===== config.mk =====
export PLATFORM = asap7
export DESIGN_NAME = demux1to4_8bit
export DESIGN_NICKNAME = d
export VERILOG_FILES = /design/src/rtl/demux1to4_8bit.sv
export SDC_FILE = /design/constraint.sdc
export NUM_CORES = 1
export LEC_CHECK = 0
export ABC_AREA = 0
export BUFFER_PORTS_ARGS = -buffer_cell BUFx2_ASAP7_75t_R
export CORE_ASPECT_RATIO = 0.6
export CORE_MARGIN = 3
export CORE_UTILIZATION = 30
export CORNER = WC
export DETAILED_ROUTE_END_ITERATION = 12
export RECOVER_POWER = 50
export SLEW_MARGIN = 20
export SYNTH_ARGS = -nofsm -noshare
export SYNTH_HDL_FRONTEND = slang
export SYNTH_SLANG_ARGS = --single-unit

===== constraint.sdc =====
# times in ps, capacitances in fF
create_clock -name clk -period 440 [get_ports clk]
set_input_delay 44 -clock clk [delete_from_list [all_inputs] [get_ports clk]]
set_output_delay 44 -clock clk [all_outputs]
set_load 5 [all_outputs]

===== src/rtl/demux1to4_8bit.sv =====
// Registered 1-to-4 byte demultiplexer with per-channel valid/ready holding registers and delivery counters.
// Define DEMUX_RR_EN to add the rr_mode port and round-robin channel steering.
module demux1to4_8bit (
   input  logic       clk,
   input  logic       rst_n,
   input  logic [7:0] D,
   input  logic       S1,
   input  logic       S0,
   input  logic       in_valid,
   output logic       in_ready,
   output logic [7:0] Y0,
   output logic [7:0] Y1,
   output logic [7:0] Y2,
   output logic [7:0] Y3,
   output logic [3:0] out_valid,
   input  logic [3:0] out_ready,
`ifdef DEMUX_RR_EN
   input  logic       rr_mode,
`endif
   output logic [7:0] cnt0,
   output logic [7:0] cnt1,
   output logic [7:0] cnt2,
   output logic [7:0] cnt3
);

   logic [7:0] y_q   [4];
   logic [7:0] cnt_q [4];
   logic [3:0] vld_q;
   logic [3:0] drain;
   logic [1:0] sel;
   logic       accept;

`ifdef DEMUX_RR_EN
   logic [1:0] ptr;

   always_comb sel = rr_mode ? ptr : {S1, S0};

   // Pointer only advances on accepts made in round-robin mode; it survives mode changes.
   always_ff @(posedge clk or negedge rst_n) begin
      if (!rst_n) begin
         ptr <= '0;
      end else if (accept && rr_mode) begin
         ptr <= ptr + 2'd1;
      end
   end
`else
   always_comb sel = {S1, S0};
`endif

   // Only the selected channel gates the input, so a full channel stalls the source.
   always_comb begin
      in_ready = rst_n && (!vld_q[sel] || out_ready[sel]);
      accept   = in_valid && in_ready;
      drain    = vld_q & out_ready;
   end

   always_ff @(posedge clk or negedge rst_n) begin
      if (!rst_n) begin
         vld_q <= '0;
         for (int unsigned k = 0; k < 4; k++) begin
            y_q[k]   <= '0;
            cnt_q[k] <= '0;
         end
      end else begin
         for (int unsigned k = 0; k < 4; k++) begin
            if (drain[k]) begin
               vld_q[k] <= 1'b0;
               cnt_q[k] <= cnt_q[k] + 8'd1;
            end
         end
         // A same-edge fill overrides the drain's valid clear on the selected channel.
         if (accept) begin
            y_q[sel]   <= D;
            vld_q[sel] <= 1'b1;
         end
      end
   end

   always_comb begin
      Y0        = y_q[0];
      Y1        = y_q[1];
      Y2        = y_q[2];
      Y3        = y_q[3];
      cnt0      = cnt_q[0];
      cnt1      = cnt_q[1];
      cnt2      = cnt_q[2];
      cnt3      = cnt_q[3];
      out_valid = vld_q;
   end

endmodule


==> flow_metrics.tcl, run 1 <==
set metrics [dict create \
    arrival_ps 378 \
    final_util_pct 40.8 \
    period_needed_ps 422 \
    path_clk_slew_ps 33 \
    grtUsagem4_pct 3.05 \
    io_buffers 85 \
    cts_tree "done" \
    start_kind "register" \
    area_growth_pct 31.1 \
    place_ws_ps 76.6 \
    die_area_sq_um 338 \
    setup.worst_path.class "register to output pin" \
    floorplan.initialDensity_pct 31.1 \
    netlist_area_sq_um 45.1 \
    die_w_um 21.8 \
    drc 0 \
    ys_seq_elements 68 \
    relSlewSlack_pct 45.9 \
    layout_setup_ws_ps 18.4 \
    syn_inst 301 \
    yosysWarningCount 1 \
    use_m2_pct 8.50 \
    drv_cap 0 \
    end_kind "output pin" \
    clkSinkCount 68 \
    grt_pass1_wl_mm 1.70 \
    drv_slew 0 \
    busiest_layer "M2" \
    n_antenna_cell 0 \
    worst-path-buf-inv 1 \
    grt_pass1_vias 2951 \
    slowest_delay_ps 110 \
    io_pins 86 \
    grt_usage_pct 4.08 \
    cp_top_family "flip-flops" \
    timing.hold.ws_ps 4.98 \
    drive_gt1_share_pct 33.7 \
    route.m3.wl_um 447 \
    numCtsBuffers 9 \
    vias_per_cell 5.77 \
    finalSetupViolCount 0 \
    nets 493 \
    clockBufferDepth 2 \
    dp_hpwl_um 895 \
    rsz0062_at_grt "no" \
    ys_seq_area_share_pct 57.2 \
    path_cells "OR2x2 -> OA211x2 -> OA21x2 -> BUFx2" \
    hold_viol 0 \
    powerDensity_mw_per_mm2 9140 \
    totalWireLength_mm 1.13 \
    critPathSlowestCell "DFFASRHQNx1" \
    ys_types 22 \
    htree_levels 3 \
    die_h_um 15.5 \
    firstDrtPassIters 4 \
    max-vdd-ir-drop_v 0.00246 \
    grt-ovfl-total 0 \
    route.m4.wl_um 161 \
    clkLatencyLatePin_ps 90 \
    period_share_pct 95.8 \
    grtUsagem3_pct 6.59 \
    wire_per_inst_um 2.06 \
    first_iter_violations 111 \
    worstPathMaxFanout 4 \
    status "finished clean" \
    grt_max_degree 61 \
    rows 34 \
    core_area_sq_um 145 \
    p_leak_nw 505 \
    tightestPinTransition_ps 173 \
    ant_nets 0 \
    gp_congestion 0.504 \
    clock_skew_ps 6.37 \
    wl_m2_um 429 \
    hp-class "input port to register" \
    vias 3170 \
    required_ps 396 \
    max_freq_ghz 2.37 \
    syn_avg_cell_area_sq_um 0.150 \
    final.setup.tns_ps 0 \
    clockRootBuffer "BUFx4" \
]
[placed cells by master (no fill, tap or decap), types with 9 or more instances in the layout]
master | synthesis | routed
DFFASRHQNx1 | 68 | 68
NOR2x1 | 32 | 32
XNOR2x2 | 17 | 17
TIEHIx1 | 1 | 68
OR3x1 | 17 | 17
AND2x2 | 11 | 11
AO21x1 | 40 | 40
BUFx4 | 0 | 9
BUFx2 | 0 | 104
INVx1 | 73 | 73
[path summary, 6_finish.rpt]
kind / endpoint / startpoint / slack (ps) / depth (start not counted)
worst max-delay path: in_ready / out_valid[3] / 18 / 4
worst min-delay path: out_valid[2] / out_ready[2] / 5 / 3
worst max register to register: cnt1[7] / out_valid[1] / 65 / 4
worst min register to register: cnt0[7] / cnt0[7] / 101 / 2
max in group asynchronous: cnt3[5] / rst_n / 348 / 3
min in group asynchronous: out_valid[1] / rst_n / 11 / 3
[routing by layer]
metal / up-vias / part of all wire (%)
M1: 1194 / -
M3: 175 / 39
M4: 61 / 14
M7: - / 0
M5: 0 / 8.4
M2: 1740 / 38
M6: 0 / 0
[worst register-to-register path: stages, from the launching register on]
cell and delay [ps]:
DFFASRHQNx1 97, BUFx2 42, OR5x2 102, OR5x1 87
XNOR2x1 22
[stage by stage]
| stage | std cells | area, sq um | power, W |
|---|---|---|---|
| after detailed placement | 518 | 55.9 | 0.000429 |
| after CTS | 549 | 59.1 | 0.000549 |
| final | 549 | 59.1 | 0.000540 |
| after global routing | 549 | 59.1 | 0.000565 |
| after floorplan | 368 | 48.0 | 0.000363 |
| after global placement | 518 | 55.9 | 0.000427 |
[synth_stat cells]
cell type,instances,area (sq um)
OR3x1,17,1.49
INVx1,73,3.19
OA211x2,2,0.233
XNOR2x2,17,2.73
OR4x1,2,0.204
OR2x2,6,0.525
TIEHIx1,1,0.0437
OR4x2,1,0.117
NOR2x1,32,2.80
OAI21x1,6,0.700
OR5x2,1,0.131
INVx2,1,0.0583
BUFx3,8,0.700
AND3x1,3,0.262
XNOR2x1,5,0.875
OR5x1,3,0.350
AND2x2,11,0.962
AO21x1,40,3.50
DFFASRHQNx1,68,25.8
OA21x2,1,0.102
OR2x4,1,0.117
AND4x1,2,0.204
[area by class of cell]
class                      instances  area (sq um)
clock buffer                      15          1.98
clock inverter                     1        0.0875
fill                             762          85.7
inverter                          74          3.25
multi-input combinational        150          15.3
sequential                        68          25.8
tap                               68          1.98
tie                               68          2.97
timing repair buffer             105          7.71
[power breakdown]
| part | internal, W | leakage [nW] | total, W | switching [W] |
|---|---|---|---|---|
| clock | 0.0000669 | 37.5 | 0.000117 | 0.0000499 |
| combinational | 0.0000869 | 304 | 0.000215 | 0.000128 |
| sequential | 0.000178 | 164 | 0.000208 | 0.0000300 |
| total | 0.000332 | 505 | 0.000540 | 0.000208 |
[flip-flops by register name, indices dropped and copies added, names as in the netlist]
| register | count |
|---|---|
| Y0 | 8 |
| cnt1 | 8 |
| cnt2 | 8 |
| cnt3 | 8 |
| cnt0 | 8 |
| Y2 | 8 |
| out_valid | 4 |
| Y1 | 8 |
| Y3 | 8 |
[cells by family (layout without fill, tap and decap cells)]
kind of cell / after synthesis / count (layout) / synth area share (%)
xor+xnor: 22 / 22 / 7.99
other cells: 1 / 68 / 0.0971
compound gates: 49 / 49 / 10.1
buf+inv: 82 / 195 / 8.77
simple gates: 79 / 79 / 15.9
flops: 68 / 68 / 57.2
[timing repair]
item	CTS	global route
endpoints found under the setup margin	1	0
setup buffers	3	0
gates resized for setup	0	0
hold buffers	12	0
endpoints found under the hold margin	43	0
(Power assumes the default switching activity.)
==> inputs of run 2 (changes only) <==
--- a/config.mk
+++ b/config.mk
@@ -12,6 +12,7 @@
 export CORE_UTILIZATION = 30
 export CORNER = WC
 export DETAILED_ROUTE_END_ITERATION = 12
+export PLACE_DENSITY = 0.5
 export RECOVER_POWER = 50
 export SLEW_MARGIN = 20
 export SYNTH_ARGS = -nofsm -noshare
==> run 2 against run 1 <==
The run now ends with slew limit unresolved. Critical path depth stayed put. Critical endpoint unchanged. Combinational power is essentially flat. Setup slack gained 2.5 ps. Clock-buffer cell count down 1. Largest power group unchanged. Critical path type unchanged. Clock skew decreased by 0.65 ps. Utilization fell by 0.17 points.
==> flow_metrics.tcl, run 2 (synthesized netlist as in run 1, its figures left out) <==
set metrics [dict create \
    status "finished, violations left" \
    violations "slew limit" \
    numCtsBuffers 9 \
    cts_tree "done" \
    max_freq_ghz 2.39 \
    p_total_w 0.000535 \
    p_sw_w 0.000207 \
    tightestPinTransition_ps 462 \
    clock_skew_ps 5.72 \
    grt_pass1_wl_mm 1.69 \
    drv_cap 0 \
    max-vdd-ir-drop_v 0.00273 \
    final_cell_mix "BUFx2 (101), INVx1 (73), DFFASRHQNx1 (68), TIEHIx1 (68), AO21x1 (40)" \
    arrival_ps 375 \
    htree_levels 3 \
    grt_max_degree 69 \
    worstPathMaxFanout 4 \
    drv_slew 69 \
    rsz0062_at_grt "no" \
    p_seq_share_pct 38.8 \
    die_w_um 21.8 \
    area_growth_pct 30.5 \
    setup.worst_path.class "register to output pin" \
    clkLatencyLatePin_ps 90 \
    die_area_sq_um 338 \
    p_leak_nw 501 \
    n_antenna_cell 0 \
    clockRootBuffer "BUFx4" \
    first_iter_violations 65 \
    final.setup.tns_ps 0 \
    clkSinkCount 68 \
    finalInstanceArea_sq_um 58.8 \
    final_common_cell "BUFx2" \
    relSlewSlack_pct -44.3 \
    wire_per_inst_um 2.02 \
    grt_usage_pct 4.01 \
    timing.hold.ws_ps 9.39 \
    critPathSlowestCell "DFFASRHQNx1" \
    core_area_sq_um 145 \
    powerDensity_mw_per_mm2 9100 \
    clkPwrFrac_pct 21.0 \
    internal_power_w 0.000328 \
    nets 491 \
    placed_cells 518 \
    fin_cells 547 \
    slowest_delay_ps 110 \
    finalSetupViolCount 0 \
    period_needed_ps 419 \
    io_pins 86 \
    combPwrFrac_pct 40.2 \
    worst-path-buf-inv 1 \
    end_kind "output pin" \
    drc 0 \
    cp_top_family "flip-flops" \
    io_buffers 85 \
    grt-ovfl-total 0 \
    grt_pass1_vias 2885 \
    vias 3109 \
    ant_nets 0 \
    hold_viol 0 \
    dp_hpwl_um 862 \
    firstDrtPassIters 4 \
    start_kind "register" \
    rows 34 \
    drive_gt1_share_pct 33.4 \
    die_h_um 15.5 \
    path_cells "OR2x2 -> OA211x2 -> OA21x2 -> BUFx2" \
    clockBufferDepth 2 \
    required_ps 396 \
    placed_area_sq_um 55.9 \
    vias_per_cell 5.68 \
    gp_congestion 0.519 \
    floorplan.initialDensity_pct 31.1 \
    hp-class "input port to register" \
    totalWireLength_mm 1.10 \
    p_sw_share_pct 38.7 \
    path_clk_slew_ps 32 \
    period_share_pct 95.3 \
]
run 2: cell count changes in the layout (fill, tap and decap cells not counted):
cell	previous run	this run
BUFx8	1	3
BUFx3	1	2
BUFx5	1	0
INVx3	0	2
BUFx10	4	2
INVx4	1	0
BUFx2	104	101
run 2: area by class of cell:
| cell class | instances | area [sq um] |
|---|---|---|
| flip-flops and latches | 68 | 25.8 |
| well taps | 68 | 1.98 |
| clock inverters | 2 | 0.146 |
| fillers | 786 | 85.9 |
| inverters | 74 | 3.25 |
| tie cells | 68 | 2.97 |
| clock buffers | 14 | 1.85 |
| multi-input cells | 150 | 15.3 |
| repair buffers | 103 | 7.54 |
run 2: repair_timing:
action,CTS,global route
hold buffers,10,0
setup buffers,2,1
endpoints found under the hold margin,34,0
endpoints found under the setup margin,1,1
gates resized for setup,0,0
run 2: path summary, 6_finish.rpt:
| kind | start | endpoint | slack [ps] | depth (start not counted) |
|---|---|---|---|---|
| worst max-delay path | out_valid[3] | in_ready | 21 | 4 |
| worst min-delay path | out_ready[2] | out_valid[2] | 9 | 3 |
| worst max register to register | out_valid[1] | cnt1[7] | 68 | 4 |
| worst min register to register | cnt1[7] | cnt1[7] | 99 | 2 |
| max in group asynchronous | rst_n | Y3[2] | 249 | 2 |
| min in group asynchronous | rst_n | cnt1[6] | 101 | 2 |
run 2: worst register-to-register path, stage by stage, from the launching register on:
cell         delay, ps
DFFASRHQNx1         96
BUFx2               42
OR5x2              101
OR5x1               85
XNOR2x1             21
run 2: stage by stage:
| step | worst slack, ps | util (%) |
|---|---|---|
| global placement | 81.4 | 38.6 |
| CTS | 0.424 | 40.6 |
| detailed placement | 77.9 | 38.6 |
| finish | 20.8 | 40.6 |
| floorplan | 84.5 | - |
| global route | 6.62 | 40.6 |
run 2: routing by layer:
| layer | wire, um | track usage [%] | up-vias |
|---|---|---|---|
| M1 | - | - | 1188 |
| M2 | 458 | 8.75 | 1687 |
| M3 | 402 | 6.01 | 173 |
| M4 | 156 | 3.20 | 61 |
| M5 | 87 | 2.08 | 0 |
| M6 | 0 | 0 | 0 |
| M7 | 0 | 0 | - |
run 2: power by group through the flow:
stage	Clock (W)	Sequential [W]	Combinational [W]
after floorplan	0	0.000207	0.000156
after global placement	0	0.000211	0.000217
after detailed placement	0	0.000211	0.000218
after CTS	0.000116	0.000208	0.000220
after global routing	0.000121	0.000211	0.000228
final	0.000112	0.000208	0.000215
